Note: the PDK is modified. The flow below ran on ASAP7 with modified .lib files, in which the cells' delays, pin capacitances and power were randomly rescaled. The results are therefore not those of the original ASAP7. The other PDK files (.lef, .gds, wire RC) are unchanged.

[src/rtl/parking_gate_ctrl_pkg.sv]
// Shared parking-lot definitions: default sizing, counter direction codes,
// controller state encoding and arbitration pointer.
package parking_gate_ctrl_pkg;

    localparam int unsigned DEF_WIDTH     = 3;
    localparam int unsigned DEF_CAP       = 7;
    localparam int unsigned DEF_GATE_TIME = 4;

    localparam logic DIR_UP   = 1'b1;
    localparam logic DIR_DOWN = 1'b0;

    typedef enum logic [1:0] {
        ST_IDLE     = 2'd0,
        ST_OPEN_IN  = 2'd1,
        ST_OPEN_OUT = 2'd2
    } gate_state_t;

    // Which side wins when entry and exit are both eligible in IDLE.
    typedef enum logic {
        PRI_EXIT  = 1'b0,
        PRI_ENTRY = 1'b1
    } pri_t;

    // Bits needed to hold GATE_TIME-1 (at least one bit).
    function automatic int unsigned timer_width(input int unsigned gate_time);
        return (gate_time <= 2) ? 1 : $clog2(gate_time);
    endfunction

endpackage

[src/rtl/parking_gate_ctrl_if.sv]
// Request/count/gate bundle between car-detect, counter and gate controller.
interface parking_gate_ctrl_if
    import parking_gate_ctrl_pkg::*;
#(
    parameter int unsigned WIDTH = DEF_WIDTH
);
    logic             entry_req;
    logic             exit_req;
    logic [WIDTH-1:0] count;
    logic             cnt_en;
    logic             updown;
    logic             gate_in;
    logic             gate_out;
    logic             full;
    logic             empty;
    logic             denied;
    logic             busy;

    // Environment side: car detect and occupancy counter.
    modport master (
        output entry_req, exit_req, count,
        input  cnt_en, updown, gate_in, gate_out, full, empty, denied, busy
    );

    // Gate controller side.
    modport slave (
        input  entry_req, exit_req, count,
        output cnt_en, updown, gate_in, gate_out, full, empty, denied, busy
    );
endinterface

[src/rtl/parking_gate_timer.sv]
// Loadable down-counter timing how long a gate stays open; shared by both
// gates since at most one is open at a time.
module parking_gate_timer #(
    parameter int unsigned TW = 2
) (
    input  logic          clk,
    input  logic          reset,
    input  logic          i_load,
    input  logic [TW-1:0] i_load_val,
    input  logic          i_en,
    output logic          o_done,
    output logic          o_last
);
    logic [TW-1:0] r_cnt;

    // Load on gate open, then count down to zero and hold there.
    always_ff @(posedge clk) begin
        if (reset) begin
            r_cnt <= '0;
        end else if (i_load) begin
            r_cnt <= i_load_val;
        end else if (i_en && (r_cnt != '0)) begin
            r_cnt <= r_cnt - 1'b1;
        end
    end

    assign o_done = (r_cnt == '0);
    assign o_last = (r_cnt == TW'(1));
endmodule

[src/rtl/parking_gate_ctrl.sv]
// Parking gate controller: arbitrates entry/exit requests, opens one gate
// for GATE_TIME cycles per admitted car and pulses the occupancy counter.
module parking_gate_ctrl
    import parking_gate_ctrl_pkg::*;
#(
    parameter int unsigned WIDTH     = DEF_WIDTH,
    parameter int unsigned CAP       = DEF_CAP,
    parameter int unsigned GATE_TIME = DEF_GATE_TIME
) (
    input  logic                clk,
    input  logic                reset,
    parking_gate_ctrl_if.slave  bus
);
    localparam int unsigned      TW            = timer_width(GATE_TIME);
    localparam logic [WIDTH-1:0] CAP_W         = WIDTH'(CAP);
    localparam logic [TW-1:0]    LOAD_W        = TW'(GATE_TIME - 1);
    localparam logic             FIRST_IS_LAST = (GATE_TIME == 1);

    gate_state_t r_state, w_state_next;
    pri_t        r_ptr, w_ptr_next;

    logic w_full, w_empty, w_entry_ok, w_exit_ok;
    logic w_load, w_tmr_done, w_tmr_last;
    logic w_cnt_en_next, w_denied_next, w_updown_next;
    logic r_cnt_en, r_updown, r_gate_in, r_gate_out, r_denied, r_busy;

    assign w_full  = (bus.count >= CAP_W);
    assign w_empty = (bus.count == '0);

    parking_gate_timer #(.TW(TW)) u_timer (
        .clk        (clk),
        .reset      (reset),
        .i_load     (w_load),
        .i_load_val (LOAD_W),
        .i_en       (r_state != ST_IDLE),
        .o_done     (w_tmr_done),
        .o_last     (w_tmr_last)
    );

    // State and arbitration pointer registers.
    always_ff @(posedge clk) begin
        if (reset) begin
            r_state <= ST_IDLE;
            r_ptr   <= PRI_EXIT;
        end else begin
            r_state <= w_state_next;
            r_ptr   <= w_ptr_next;
        end
    end

    // Next-state, arbitration and next values of the registered outputs.
    // cnt_en is decided one cycle early so the registered pulse lands in the
    // cycle where the timer reads zero.
    always_comb begin
        w_state_next  = r_state;
        w_ptr_next    = r_ptr;
        w_load        = 1'b0;
        w_cnt_en_next = 1'b0;
        w_denied_next = 1'b0;
        w_updown_next = r_updown;
        w_entry_ok    = bus.entry_req && !w_full;
        w_exit_ok     = bus.exit_req && !w_empty;
        unique case (r_state)
            ST_IDLE: begin
                w_denied_next = bus.entry_req && w_full && !w_exit_ok;
                if (w_entry_ok && w_exit_ok) begin
                    w_state_next = (r_ptr == PRI_EXIT) ? ST_OPEN_OUT : ST_OPEN_IN;
                    w_ptr_next   = (r_ptr == PRI_EXIT) ? PRI_ENTRY : PRI_EXIT;
                end else if (w_entry_ok) begin
                    w_state_next = ST_OPEN_IN;
                end else if (w_exit_ok) begin
                    w_state_next = ST_OPEN_OUT;
                end
                if (w_state_next != ST_IDLE) begin
                    w_load        = 1'b1;
                    w_cnt_en_next = FIRST_IS_LAST;
                    w_updown_next = (w_state_next == ST_OPEN_IN) ? DIR_UP : DIR_DOWN;
                end
            end
            ST_OPEN_IN, ST_OPEN_OUT: begin
                if (w_tmr_done) begin
                    w_state_next = ST_IDLE;
                end else begin
                    w_cnt_en_next = w_tmr_last;
                end
            end
            default: w_state_next = ST_IDLE;
        endcase
    end

    // Registered outputs.
    always_ff @(posedge clk) begin
        if (reset) begin
            r_cnt_en   <= 1'b0;
            r_updown   <= 1'b0;
            r_gate_in  <= 1'b0;
            r_gate_out <= 1'b0;
            r_denied   <= 1'b0;
            r_busy     <= 1'b0;
        end else begin
            r_cnt_en   <= w_cnt_en_next;
            r_updown   <= w_updown_next;
            r_gate_in  <= (w_state_next == ST_OPEN_IN);
            r_gate_out <= (w_state_next == ST_OPEN_OUT);
            r_denied   <= w_denied_next;
            r_busy     <= (w_state_next != ST_IDLE);
        end
    end

    assign bus.cnt_en   = r_cnt_en;
    assign bus.updown   = r_updown;
    assign bus.gate_in  = r_gate_in;
    assign bus.gate_out = r_gate_out;
    assign bus.denied   = r_denied;
    assign bus.busy     = r_busy;
    assign bus.full     = w_full;
    assign bus.empty    = w_empty;
endmodule
[src/flat_wrapper.sv]
// flat-port wrapper written by rule: the top's interface ports become plain ports
module parking_gate_ctrl_flat import parking_gate_ctrl_pkg::*;
#(
    parameter int unsigned WIDTH     = DEF_WIDTH,
    parameter int unsigned CAP       = DEF_CAP,
    parameter int unsigned GATE_TIME = DEF_GATE_TIME
)
  (clk, reset, bus_entry_req, bus_exit_req, bus_count, bus_cnt_en, bus_updown, bus_gate_in, bus_gate_out, bus_full, bus_empty, bus_denied, bus_busy);
  parking_gate_ctrl_if #(.WIDTH(WIDTH)) bus_i ();
  input  logic clk;
  input  logic reset;
  input wire logic [$bits(bus_i.entry_req)-1:0] bus_entry_req;
  input wire logic [$bits(bus_i.exit_req)-1:0] bus_exit_req;
  input wire logic [$bits(bus_i.count)-1:0] bus_count;
  output wire logic [$bits(bus_i.cnt_en)-1:0] bus_cnt_en;
  output wire logic [$bits(bus_i.updown)-1:0] bus_updown;
  output wire logic [$bits(bus_i.gate_in)-1:0] bus_gate_in;
  output wire logic [$bits(bus_i.gate_out)-1:0] bus_gate_out;
  output wire logic [$bits(bus_i.full)-1:0] bus_full;
  output wire logic [$bits(bus_i.empty)-1:0] bus_empty;
  output wire logic [$bits(bus_i.denied)-1:0] bus_denied;
  output wire logic [$bits(bus_i.busy)-1:0] bus_busy;
  assign bus_i.entry_req = bus_entry_req;
  assign bus_i.exit_req = bus_exit_req;
  assign bus_i.count = bus_count;
  assign bus_cnt_en = bus_i.cnt_en;
  assign bus_updown = bus_i.updown;
  assign bus_gate_in = bus_i.gate_in;
  assign bus_gate_out = bus_i.gate_out;
  assign bus_full = bus_i.full;
  assign bus_empty = bus_i.empty;
  assign bus_denied = bus_i.denied;
  assign bus_busy = bus_i.busy;
  parking_gate_ctrl #(.WIDTH(WIDTH), .CAP(CAP), .GATE_TIME(GATE_TIME)) u_core (.clk(clk), .reset(reset), .bus(bus_i));
endmodule
[config.mk]
export PLATFORM = asap7
export DESIGN_NAME = parking_gate_ctrl_flat
export DESIGN_NICKNAME = d
export VERILOG_FILES = /design/src/rtl/parking_gate_ctrl_pkg.sv /design/src/rtl/parking_gate_ctrl_if.sv /design/src/rtl/parking_gate_timer.sv /design/src/rtl/parking_gate_ctrl.sv /design/src/flat_wrapper.sv
export SDC_FILE = /design/constraint.sdc
export NUM_CORES = 1
export LEC_CHECK = 0
export BUFFER_PORTS_ARGS = -buffer_cell BUFx2_ASAP7_75t_R
export CORE_MARGIN = 2
export CORE_UTILIZATION = 45
export CORNER = TC
export CTS_CLUSTER_DIAMETER = 5
export DETAILED_ROUTE_END_ITERATION = 10
export GPL_ROUTABILITY_DRIVEN = 1
export PLACE_DENSITY = 0.7
export SETUP_SLACK_MARGIN = 15.0
export SLEW_MARGIN = 25
export SYNTH_ARGS = -nofsm -noshare
export SYNTH_HDL_FRONTEND = slang
export SYNTH_HIERARCHICAL = 1
export SYNTH_MINIMUM_KEEP_SIZE = 0
export SYNTH_SLANG_ARGS = --single-unit
export TC_NLDM_LIB_FILES = /design/modified/asap7sc7p5t_AO_RVT_TT_nldm_211120.lib /design/modified/asap7sc7p5t_INVBUF_RVT_TT_nldm_220122.lib /design/modified/asap7sc7p5t_OA_RVT_TT_nldm_211120.lib /design/modified/asap7sc7p5t_SIMPLE_RVT_TT_nldm_211120.lib /design/modified/asap7sc7p5t_SEQ_RVT_TT_nldm_220123.lib
[constraint.sdc]
# times in ps, capacitances in fF
create_clock -name clk -period 320 [get_ports clk]
set_clock_uncertainty 15 [all_clocks]
set_input_delay 64 -clock clk [delete_from_list [all_inputs] [get_ports clk]]
set_output_delay 64 -clock clk [all_outputs]
set_load 3 [all_outputs]
[asap7_excerpts/config.mk]
# Some lines of asap7/config.mk
# A value set with ?= is a default, which the design's own settings replace.
export DONT_USE_CELLS          = *x1p*_ASAP7* *xp*_ASAP7*
export DONT_USE_CELLS          += SDF* ICG*
export IO_PLACER_H             ?= M4
export IO_PLACER_V             ?= M5
export MIN_ROUTING_LAYER       ?= M2
export MIN_CLK_ROUTING_LAYER   ?= M4
export MAX_ROUTING_LAYER       ?= M7
[asap7_excerpts/tech.lef]
# Some lines of asap7/lef/asap7_tech_1x_201209.lef
LAYER M2
  TYPE ROUTING ;
  DIRECTION HORIZONTAL ;
  WIDTH 0.018 ;
  PITCH 0.045 0.036 ;
END M2
LAYER M3
  TYPE ROUTING ;
  DIRECTION VERTICAL ;
  PITCH 0.036 ;
  WIDTH 0.018 ;
END M3
LAYER M4
  TYPE ROUTING ;
  DIRECTION HORIZONTAL ;
  PITCH 0.048 ;
  WIDTH 0.024 ;
END M4
LAYER M5
  TYPE ROUTING ;
  DIRECTION VERTICAL ;
  PITCH 0.048 ;
  WIDTH 0.024 ;
END M5
LAYER M6
  TYPE ROUTING ;
  DIRECTION HORIZONTAL ;
  PITCH 0.064 ;
  WIDTH 0.032 ;
END M6
LAYER M7
  TYPE ROUTING ;
  DIRECTION VERTICAL ;
  PITCH 0.064 ;
  WIDTH 0.032 ;
  TYPE ROUTING ;
  DIRECTION VERTICAL ;
END M7
# Some lines of asap7/lef/asap7sc7p5t_28_R_1x_220121a.lef
SITE asap7sc7p5t
  CLASS CORE ;
  SIZE 0.054 BY 0.270 ;
END asap7sc7p5t
[asap7_excerpts/setRC.tcl]
# Some lines of asap7/setRC.tcl
# kohm/um and fF/um, for estimates until the routed wires are extracted.
set_layer_rc -layer M2 -resistance 4.62311E-02 -capacitance 1.84542E-01
set_layer_rc -layer M3 -resistance 3.63251E-02 -capacitance 1.53955E-01
set_layer_rc -layer M4 -resistance 2.03083E-02 -capacitance 1.89434E-01
set_layer_rc -layer M5 -resistance 1.93005E-02 -capacitance 1.71593E-01
set_layer_rc -layer M6 -resistance 1.18619E-02 -capacitance 1.76146E-01
set_layer_rc -layer M7 -resistance 1.25311E-02 -capacitance 1.47030E-01
set_wire_rc -signal -resistance 3.23151E-02 -capacitance 1.73323E-01
set_wire_rc -clock -resistance 5.13971E-02 -capacitance 1.44549E-01
[asap7_excerpts/modified/cells.lib]
/* Modified .lib (not the original ASAP7 values) */
/* An excerpt, not the whole library; the values are the modified ones that the flow read. Cells:
   for some kinds of gate, the type with the most instances after synthesis. Some cells of the worst
   setup path after synthesis are included. Delay tables are given for some arcs of that path, cut
   to the rows and columns near its slews and loads. Where several tables fit an arc's edges, the
   slowest sets its delay; tables that set no delay on this path are left out. The other tables are
   samples, cut to their first index points. All files have the units and conditions of the first.
   Other cells, attributes and tables are omitted. */
/* /design/modified/asap7sc7p5t_AO_RVT_TT_nldm_211120.lib (modified) */
library (asap7sc7p5t_AO_RVT_TT_nldm_211120) {
  delay_model : table_lookup;
  capacitive_load_unit (1,ff);
  leakage_power_unit : "1pW";
  time_unit : "1ps";
  voltage_unit : "1V";
  input_threshold_pct_fall : 50;
  input_threshold_pct_rise : 50;
  nom_voltage : 0.7;
  output_threshold_pct_fall : 50;
  output_threshold_pct_rise : 50;
  slew_lower_threshold_pct_fall : 10;
  slew_lower_threshold_pct_rise : 10;
  slew_upper_threshold_pct_fall : 90;
  slew_upper_threshold_pct_rise : 90;
  lu_table_template (delay_template_7x7_x1) {
    variable_1 : input_net_transition;
    variable_2 : total_output_net_capacitance;
  }
  cell (AO21x1_ASAP7_75t_R) {
    area : 0.08748;
    leakage_power () {
      value : 82.5064;
    }
    pin (Y) {
      direction : output;
      function : "(A1 * A2) + (B)";
    }
    pin (A1) {
      direction : input;
      capacitance : 0.633868;
    }
    pin (A2) {
      direction : input;
      capacitance : 0.649823;
    }
    pin (B) {
      direction : input;
      capacitance : 0.65064;
    }
  }
  cell (AOI211x1_ASAP7_75t_R) {
    area : 0.17496;
    pin (Y) {
      direction : output;
      function : "(!A1 * !B * !C) + (!A2 * !B * !C)";
      timing () {
        related_pin : "B";
        timing_sense : negative_unate;
        timing_type : combinational;
        when : "(!A1 * A2 * !C)";
        cell_fall (delay_template_7x7_x1) {
          index_1 ("40, 80");
          index_2 ("0.72, 1.44, 2.88");
          values ( \
            "26.6076, 32.3774, 41.6723", \
            "35.8021, 43.5915, 56.4832" \
          );
        }
      }
    }
    pin (A1) {
      direction : input;
      capacitance : 0.936341;
    }
    pin (A2) {
      direction : input;
      capacitance : 1.03177;
    }
    pin (B) {
      direction : input;
      capacitance : 1.00397;
    }
    pin (C) {
      direction : input;
      capacitance : 1.09918;
    }
  }
}
/* /design/modified/asap7sc7p5t_INVBUF_RVT_TT_nldm_220122.lib (modified) */
library (asap7sc7p5t_INVBUF_RVT_TT_nldm_211120) {
  lu_table_template (delay_template_7x7_x1) {
    variable_1 : input_net_transition;
    variable_2 : total_output_net_capacitance;
  }
  power_lut_template (power_template_7x7_x1) {
    variable_1 : input_transition_time;
    variable_2 : total_output_net_capacitance;
  }
  cell (BUFx6f_ASAP7_75t_R) {
    area : 0.1458;
    leakage_power () {
      value : 315.139;
    }
    pin (Y) {
      direction : output;
      function : "A";
      timing () {
        related_pin : "A";
        timing_sense : positive_unate;
        timing_type : combinational;
        cell_rise (delay_template_7x7_x1) {
          index_1 ("5, 10");
          index_2 ("2.88, 5.76");
          values ( \
            "22.9147, 26.6922", \
            "25.615, 29.3848" \
          );
        }
      }
    }
    pin (A) {
      direction : input;
      capacitance : 1.41939;
    }
  }
  cell (INVx1_ASAP7_75t_R) {
    area : 0.04374;
    leakage_power () {
      value : 56.7863;
    }
    pin (Y) {
      direction : output;
      function : "!A";
      timing () {
        related_pin : "A";
        timing_sense : negative_unate;
        timing_type : combinational;
        cell_rise (delay_template_7x7_x1) {
          index_1 ("5, 10");
          index_2 ("0.72, 1.44, 2.88");
          values ( \
            "8.28858, 11.8095, 18.6906", \
            "10.4392, 13.9391, 20.7755" \
          );
        }
      }
      internal_power () {
        related_pin : "A";
        rise_power (power_template_7x7_x1) {
          index_1 ("5, 10, 20");
          index_2 ("0.72, 1.44, 2.88");
          values ( \
            "0.0753771, 0.0773493, 0.0786817", \
            "0.0720669, 0.0739276, 0.0744973", \
            "0.0709063, 0.0720824, 0.0744205" \
          );
        }
      }
    }
    pin (A) {
      direction : input;
      capacitance : 0.675722;
    }
  }
}
/* /design/modified/asap7sc7p5t_OA_RVT_TT_nldm_211120.lib (modified) */
library (asap7sc7p5t_OA_RVT_TT_nldm_211120) {
  lu_table_template (delay_template_7x7_x1) {
    variable_1 : input_net_transition;
    variable_2 : total_output_net_capacitance;
  }
  cell (OA211x2_ASAP7_75t_R) {
    area : 0.11664;
    leakage_power () {
      value : 101.405;
    }
    pin (Y) {
      direction : output;
      function : "(A1 * B * C) + (A2 * B * C)";
    }
    pin (A1) {
      direction : input;
      capacitance : 0.380712;
    }
    pin (A2) {
      direction : input;
      capacitance : 0.403188;
    }
    pin (B) {
      direction : input;
      capacitance : 0.307173;
    }
    pin (C) {
      direction : input;
      capacitance : 0.315474;
    }
  }
  cell (OAI21x1_ASAP7_75t_R) {
    area : 0.11664;
    pin (Y) {
      direction : output;
      function : "(!A1 * !A2) + (!B)";
      timing () {
        related_pin : "A2";
        timing_sense : negative_unate;
        timing_type : combinational;
        cell_rise (delay_template_7x7_x1) {
          index_1 ("5, 10, 20");
          index_2 ("1.44, 2.88");
          values ( \
            "13.4317, 19.1725", \
            "14.8256, 20.5869", \
            "17.5529, 23.3132" \
          );
        }
      }
    }
    pin (A1) {
      direction : input;
      capacitance : 0.867672;
    }
    pin (A2) {
      direction : input;
      capacitance : 0.742948;
    }
    pin (B) {
      direction : input;
      capacitance : 0.975538;
    }
  }
}
/* /design/modified/asap7sc7p5t_SIMPLE_RVT_TT_nldm_211120.lib (modified) */
library (asap7sc7p5t_SIMPLE_RVT_TT_nldm_211120) {
  lu_table_template (delay_template_7x7_x1) {
    variable_1 : input_net_transition;
    variable_2 : total_output_net_capacitance;
  }
  power_lut_template (power_template_7x7_x1) {
    variable_1 : input_transition_time;
    variable_2 : total_output_net_capacitance;
  }
  cell (AND2x4_ASAP7_75t_R) {
    area : 0.1458;
    pin (Y) {
      direction : output;
      function : "(A * B)";
      timing () {
        related_pin : "B";
        timing_sense : positive_unate;
        timing_type : combinational;
        cell_fall (delay_template_7x7_x1) {
          index_1 ("10, 20, 40");
          index_2 ("2.88, 5.76");
          values ( \
            "22.3475, 25.7807", \
            "26.4155, 29.8414", \
            "33.5, 36.9968" \
          );
        }
      }
    }
    pin (A) {
      direction : input;
      capacitance : 0.930766;
    }
    pin (B) {
      direction : input;
      capacitance : 0.897639;
    }
  }
  cell (AND4x1_ASAP7_75t_R) {
    area : 0.10206;
    leakage_power () {
      value : 122.53;
    }
    pin (Y) {
      direction : output;
      function : "(A * B * C * D)";
      internal_power () {
        related_pin : "D";
        rise_power (power_template_7x7_x1) {
          index_1 ("5, 10, 20");
          index_2 ("0.72, 1.44, 2.88");
          values ( \
            "0.0793775, 0.082188, 0.0858602", \
            "0.0768697, 0.0796017, 0.0832125", \
            "0.0735194, 0.0761293, 0.0796282" \
          );
        }
      }
    }
    pin (A) {
      direction : input;
      capacitance : 0.541104;
    }
    pin (B) {
      direction : input;
      capacitance : 0.502794;
    }
    pin (C) {
      direction : input;
      capacitance : 0.499867;
    }
    pin (D) {
      direction : input;
      capacitance : 0.516679;
    }
  }
  cell (NAND2x1_ASAP7_75t_R) {
    area : 0.08748;
    pin (Y) {
      direction : output;
      function : "(!A) + (!B)";
      timing () {
        related_pin : "B";
        timing_sense : negative_unate;
        timing_type : combinational;
        cell_fall (delay_template_7x7_x1) {
          index_1 ("20, 40, 80");
          index_2 ("0.72, 1.44, 2.88");
          values ( \
            "16.5496, 21.2363, 28.748", \
            "20.904, 27.3767, 37.5307", \
            "25.8894, 34.6484, 48.633" \
          );
        }
      }
    }
    pin (A) {
      direction : input;
      capacitance : 1.16842;
    }
    pin (B) {
      direction : input;
      capacitance : 1.16859;
    }
  }
  cell (NAND3x1_ASAP7_75t_R) {
    area : 0.16038;
    leakage_power () {
      value : 125.175;
    }
    pin (Y) {
      direction : output;
      function : "(!A) + (!B) + (!C)";
    }
    pin (A) {
      direction : input;
      capacitance : 1.52642;
    }
    pin (B) {
      direction : input;
      capacitance : 1.48719;
    }
    pin (C) {
      direction : input;
      capacitance : 1.42544;
    }
  }
  cell (NOR2x1_ASAP7_75t_R) {
    area : 0.08748;
    leakage_power () {
      value : 88.6278;
    }
    pin (Y) {
      direction : output;
      function : "(!A * !B)";
      timing () {
        related_pin : "A";
        timing_sense : negative_unate;
        timing_type : combinational;
        cell_rise (delay_template_7x7_x1) {
          index_1 ("5, 10, 20");
          index_2 ("0.72, 1.44");
          values ( \
            "13.1046, 17.066", \
            "15.2276, 19.2204", \
            "18.5984, 23.0413" \
          );
        }
      }
    }
    pin (A) {
      direction : input;
      capacitance : 0.981333;
    }
    pin (B) {
      direction : input;
      capacitance : 0.996836;
    }
  }
  cell (OR2x2_ASAP7_75t_R) {
    area : 0.08748;
    leakage_power () {
      value : 144.179;
    }
    pin (Y) {
      direction : output;
      function : "(A) + (B)";
      timing () {
        related_pin : "A";
        timing_sense : positive_unate;
        timing_type : combinational;
        cell_rise (delay_template_7x7_x1) {
          index_1 ("5, 10, 20");
          index_2 ("1.44, 2.88, 5.76");
          values ( \
            "16.2604, 19.2253, 24.5293", \
            "17.8108, 20.7898, 26.0962", \
            "20.7702, 23.7107, 29.0149" \
          );
        }
      }
    }
    pin (A) {
      direction : input;
      capacitance : 0.385105;
    }
    pin (B) {
      direction : input;
      capacitance : 0.395781;
    }
  }
  cell (TIEHIx1_ASAP7_75t_R) {
    area : 0.04374;
    leakage_power () {
      value : 0.68393;
    }
    pin (H) {
      direction : output;
      function : "1";
    }
  }
  cell (XNOR2x1_ASAP7_75t_R) {
    area : 0.17496;
    leakage_power () {
      value : 192.849;
    }
    pin (Y) {
      direction : output;
      function : "(A * B) + (!A * !B)";
      timing () {
        related_pin : "A";
        timing_sense : positive_unate;
        timing_type : combinational;
        when : "B";
        cell_rise (delay_template_7x7_x1) {
          index_1 ("5, 10");
          index_2 ("0.72, 1.44, 2.88");
          values ( \
            "24.016, 26.7233, 31.0434", \
            "25.8045, 28.3928, 32.8122" \
          );
        }
      }
    }
    pin (A) {
      direction : input;
      capacitance : 1.32202;
    }
    pin (B) {
      direction : input;
      capacitance : 1.31922;
    }
  }
}
/* /design/modified/asap7sc7p5t_SEQ_RVT_TT_nldm_220123.lib (modified) */
library (asap7sc7p5t_SEQ_RVT_TT_nldm_220123) {
  lu_table_template (delay_template_7x7) {
    variable_1 : input_net_transition;
    variable_2 : total_output_net_capacitance;
  }
  power_lut_template (passive_power_template_7x1) {
    variable_1 : input_transition_time;
  }
  cell (DFFHQNx1_ASAP7_75t_R) {
    area : 0.2916;
    leakage_power () {
      value : 160.816;
    }
    pin (QN) {
      direction : output;
      function : "IQN";
      timing () {
        related_pin : "CLK";
        timing_sense : non_unate;
        timing_type : rising_edge;
        cell_fall (delay_template_7x7) {
          index_1 ("5, 10");
          index_2 ("0.72, 1.44, 2.88");
          values ( \
            "46.7584, 52.148, 60.7132", \
            "48.5494, 53.9375, 62.5036" \
          );
        }
      }
    }
    pin (CLK) {
      direction : input;
      capacitance : 0.408273;
      internal_power () {
        when : "(!D * !QN)";
        fall_power (passive_power_template_7x1) {
          index_1 ("5, 10, 20");
          values ( \
            "0.413163, 0.410692, 0.406444" \
          );
        }
      }
    }
    pin (D) {
      direction : input;
      capacitance : 0.480587;
    }
    ff (IQN,IQNN) {
      clocked_on : "CLK";
      next_state : "!D";
    }
  }
}
Results with the modified .lib:
# --- Cells and area after synthesis, for the excerpt's cell types ---
synth_cells_by_type:
  columns: ["cell_type", "n", "area_um2"]
  rows:
  - ["INVx1", 14, 0.612]
  - ["DFFHQNx1", 9, 2.624]
  - ["AND4x1", 5, 0.510]
  - ["BUFx6f", 2, 0.292]
  - ["OA211x2", 2, 0.233]
  - ["OAI21x1", 2, 0.233]
  - ["AO21x1", 2, 0.175]
  - ["OR2x2", 2, 0.175]
  - ["AOI211x1", 1, 0.175]
  - ["XNOR2x1", 1, 0.175]
  - ["NAND3x1", 1, 0.160]
  - ["AND2x4", 1, 0.146]
  - ["NAND2x1", 1, 0.087]
  - ["NOR2x1", 1, 0.087]
  - ["TIEHIx1", 1, 0.044]
  - ["other types (12)", 16, 1.735]
  - ["all cells", 61, 7.465]

# --- Slew, load and delay along the worst setup path after synthesis ---
# OpenSTA, ideal clock, no wires.
synth_path_start:
  path_kind: "register to register"
  launch_clock_arrival_ps: 0.0
synth_arcs:
  columns: ["cell_type", "arc", "edges", "input_slew_ps", "fanout", "load_fF", "arc_delay_ps", "t_out_ps"]
  rows:
  - ["DFFHQNx1", "CLK to QN", "rise to fall", 0.0, 3, 2.21, 54.9, 54.9]
  - ["OA211x2", "C to Y", "fall to fall", 31.2, 1, 0.74, 45.3, 100.3]
  - ["OAI21x1", "A2 to Y", "fall to rise", 13.5, 2, 1.68, 16.7, 117.0]
  - ["NAND2x1", "B to Y", "rise to fall", 23.2, 2, 1.72, 23.8, 140.8]
  - ["AOI21x1", "A2 to Y", "fall to rise", 28.2, 3, 2.30, 34.1, 174.9]
  - ["AOI211x1", "B to Y", "rise to fall", 44.5, 1, 0.65, 27.1, 202.0]
  - ["AO21x1", "B to Y", "fall to fall", 38.1, 1, 0.90, 44.5, 246.5]
  - ["AND2x4", "B to Y", "fall to fall", 17.7, 1, 0.48, 22.6, 269.2]
synth_capture:
  arrival_ps: 269.2
  required_time_ps: 299.7
  setup_slack_ps: 30.5

Results with the modified .lib:
==> run summary <==
Status -> finished, final reports clean
Net Switching -> 26.77 uW
Full die area -> 65.16 um^2
Final setup violation count -> 0
VDD IR max -> 0.001398 V
Mean post-synth cell area -> 0.1224 um^2
Setup tns final -> 0 ps
Drt pass-1 iters -> 2
Pwr per Cell Area -> 7497 mW/mm^2
Final Hold Fails -> 0
DRC -> 0
Clock root buffer -> BUFx2
Starting Density -> 0.4942
Max Cap Viol -> 0
DRT antenna net count -> 0
Min-Delay Path Class -> in2reg
Lkg Pwr -> 0.006703 uW
Final instance area -> 9.564 um^2
Synth Warn # -> 34
Vias -> 529
Max Clk Rate -> 3302 MHz
Clk sink count -> 9
Critical Path RT -> 360 ps
Sw Share -> 0.3734
Worst slew pin tran -> 57.91 ps
Synth cell types -> 27
Startpoint Class -> flop
Clock latency on the worst-skew pair -> 63 ps
Drt wl/cell -> 1.204 um
Vias in the first global route -> 522
Largest net degree at the start of global routing -> 9
# fillers -> 110
Final worst slack -> 17.19 ps
Htree depth -> 1
Pins Over Slew Limit -> 0
Slew Limit Headroom -> 0.8190
Critical R2R Launch -> u_core/r_ptr$_SDFFE_PP0P_
Flop pwr share -> 0.414
Total CTS buffers -> 3
Number of synthesized register bits -> 9
Syn Std Cell Area -> 7.465 um^2
WL final -> 130 um
Final period util -> 0.9463
Port Buffers -> 14
Die H -> 8.072 um
Power Total -> 71.71 uW
Critical path class -> reg2reg
Ratio of cells with drive above 1 in the final layout -> 0.4375
RSZ-0062 raised after global routing -> true
Placed Instance Area -> 9.142 um^2
Critical path arrival -> 343 ps
Worst reg2reg path depth -> 7
Area of the multi-input gates -> 3.747 um^2
Fin nets -> 88
Layout area overhead -> 28.12%
CTS max path bufs -> 2
Row count -> 14
Grt ovf -> 0
CTS clock-pin slew for the worst setup and hold paths -> 27 ps
Cells after Synth -> 61
CP startpoint -> u_core/r_ptr$_SDFFE_PP0P_
Critical Path End Type -> flop
Register Area -> 2.624 um^2
Via density -> 4.898
Clk pwr share -> 0.264
Hold_sp -> bus_entry_req
CTS tree -> done
Period minus WS final -> 302.8 ps
Hold Crit Depth -> 2
Global-route wire length before repair -> 217 um
Core Area -> 15.10 um^2
Worst-path fanout max -> 3
FF-to-FF setup slack -> 17 ps
Final hold slack -> 25.74 ps
Placer Congestion -> 0.5052
Total Routing Usage GR -> 0.02546
Seq/Total Area, Yosys -> 0.3516
Post-DP HPWL -> 110.5 um
DRT iter0 DRCs -> 5
Worst slack, placed -> -16.85 ps
Io pins -> 15
Gate power share -> 0.321
P_int -> 44.93 uW
ANT cells -> 0
Die width -> 8.072 um
==> cell families (layout without fill, tap and decap cells) <==
logic type	after synthesis	after routing	share of synthesized area
AOI/OAI and AO/OA	12	12	0.2012
DFF	9	9	0.3516
other	1	2	0.005859
and+or+nand+nor	19	19	0.2559
buffers and inverters	18	36	0.1406
xor gates and xnor gates	2	2	0.04492
==> synthesized netlist by cell type <==
master,instances,share of area
NAND3x1,1,0.021
OR2x2,2,0.023
OA211x2,2,0.031
AO22x2,1,0.020
OAI21x1,2,0.031
BUFx6f,2,0.039
AND4x1,5,0.068
OA21x2,2,0.027
DFFHQNx1,9,0.35
AND2x2,3,0.035
NAND2x1,1,0.012
AND5x1,1,0.016
AO21x1,2,0.023
XNOR2x1,1,0.023
AND2x4,1,0.020
BUFx3,1,0.012
OR3x1,1,0.012
OR4x1,1,0.014
INVx1,14,0.082
XOR2x2,1,0.021
NOR2x1,1,0.012
INVx2,1,0.0078
OA31x2,1,0.029
TIEHIx1,1,0.0059
AND3x1,2,0.023
AOI21x1,1,0.016
AOI211x1,1,0.023
==> metal layers <==
layer	wire, um	GRT usage
M2	53	0.04872
M5	5	0.01630
M7	0	0
M6	0	0
M4	11	0.01115
M3	60	0.04853
==> critical path, cell delays in order, from the launching register on <==
cell	delay, ps
DFFHQNx1	63
AO22x2	41
OAI21x1	16
NAND2x1	31
AOI21x1	37
AOI211x1	32
AO21x1	36
AND2x4	23
==> cells in the final DEF (no fill, tap or decap) <==
| cell | count |
|---|---|
| OA211x2 | 2 |
| BUFx2 | 15 |
| AO22x2 | 1 |
| OA31x2 | 1 |
| INVx1 | 14 |
| INVx2 | 1 |
| XOR2x2 | 1 |
| OA21x2 | 2 |
| NAND2x1 | 1 |
| AND4x1 | 5 |
| AND5x1 | 1 |
| AO21x1 | 2 |
| OR3x1 | 1 |
| AND2x4 | 1 |
| DFFHQNx1 | 9 |
| OR2x2 | 2 |
| NOR2x1 | 1 |
| BUFx3 | 6 |
| TIEHIx1 | 2 |
| OR4x1 | 1 |
| OAI21x1 | 2 |
| AOI21x1 | 1 |
| NAND3x1 | 1 |
| AOI211x1 | 1 |
| XNOR2x1 | 1 |
| AND2x2 | 3 |
| AND3x1 | 2 |
==> final cells by class <==
class                   instances  share of cell area
well taps                      28             0.08537
flip-flops and latches          9              0.2744
multi-input cells              33              0.3918
clock buffers                   4             0.03049
inverters                      15             0.07012
tie cells                       2            0.009146
repair buffers                 17              0.1387
==> per-stage QoR <==
step                      utilization  instances
after floorplan                     -         62
after global placement         0.6052        103
after detailed placement       0.6052        103
after CTS                      0.6255        107
after global routing           0.6332        108
final                          0.6332        108
==> final timing paths <==
kind                                           to
max          u_core/u_timer/r_cnt[1]$_SDFFE_PP0P_
min                  u_core/bus.denied$_SDFF_PP0_
max reg2reg  u_core/u_timer/r_cnt[1]$_SDFFE_PP0P_
min reg2reg          u_core/r_state[0]$_SDFF_PP0_
==> power groups by stage <==
stage	combinational, uW	sequential, uW	clock, uW
2_1_floorplan	19.2	30.6	0
3_3_place_gp	22.5	30.8	0
3_5_place_dp	22.6	30.9	0
5_1_grt	24.6	29.9	20.5
4_1_cts	22.8	29.8	19.2
6_report	23.0	29.7	18.9
==> repair_timing <==
| item | CTS | global route |
|---|---|---|
| hold buffers | 0 | 0 |
| setup buffers | 0 | 1 |
| setup endpoints to repair | 2 | 2 |
| pin swaps | 0 | 2 |
| gates resized for setup | 1 | 2 |
==> sequential cells by signal (all words and copies together) (netlist names) <==
register              flops
u_core/bus.busy           1
u_core/bus.cnt_en         1
u_core/bus.denied         1
u_core/bus.updown         1
u_core/r_ptr              1
u_core/r_state            2
u_core/u_timer/r_cnt      2
Power figures use the tool's default switching activity.
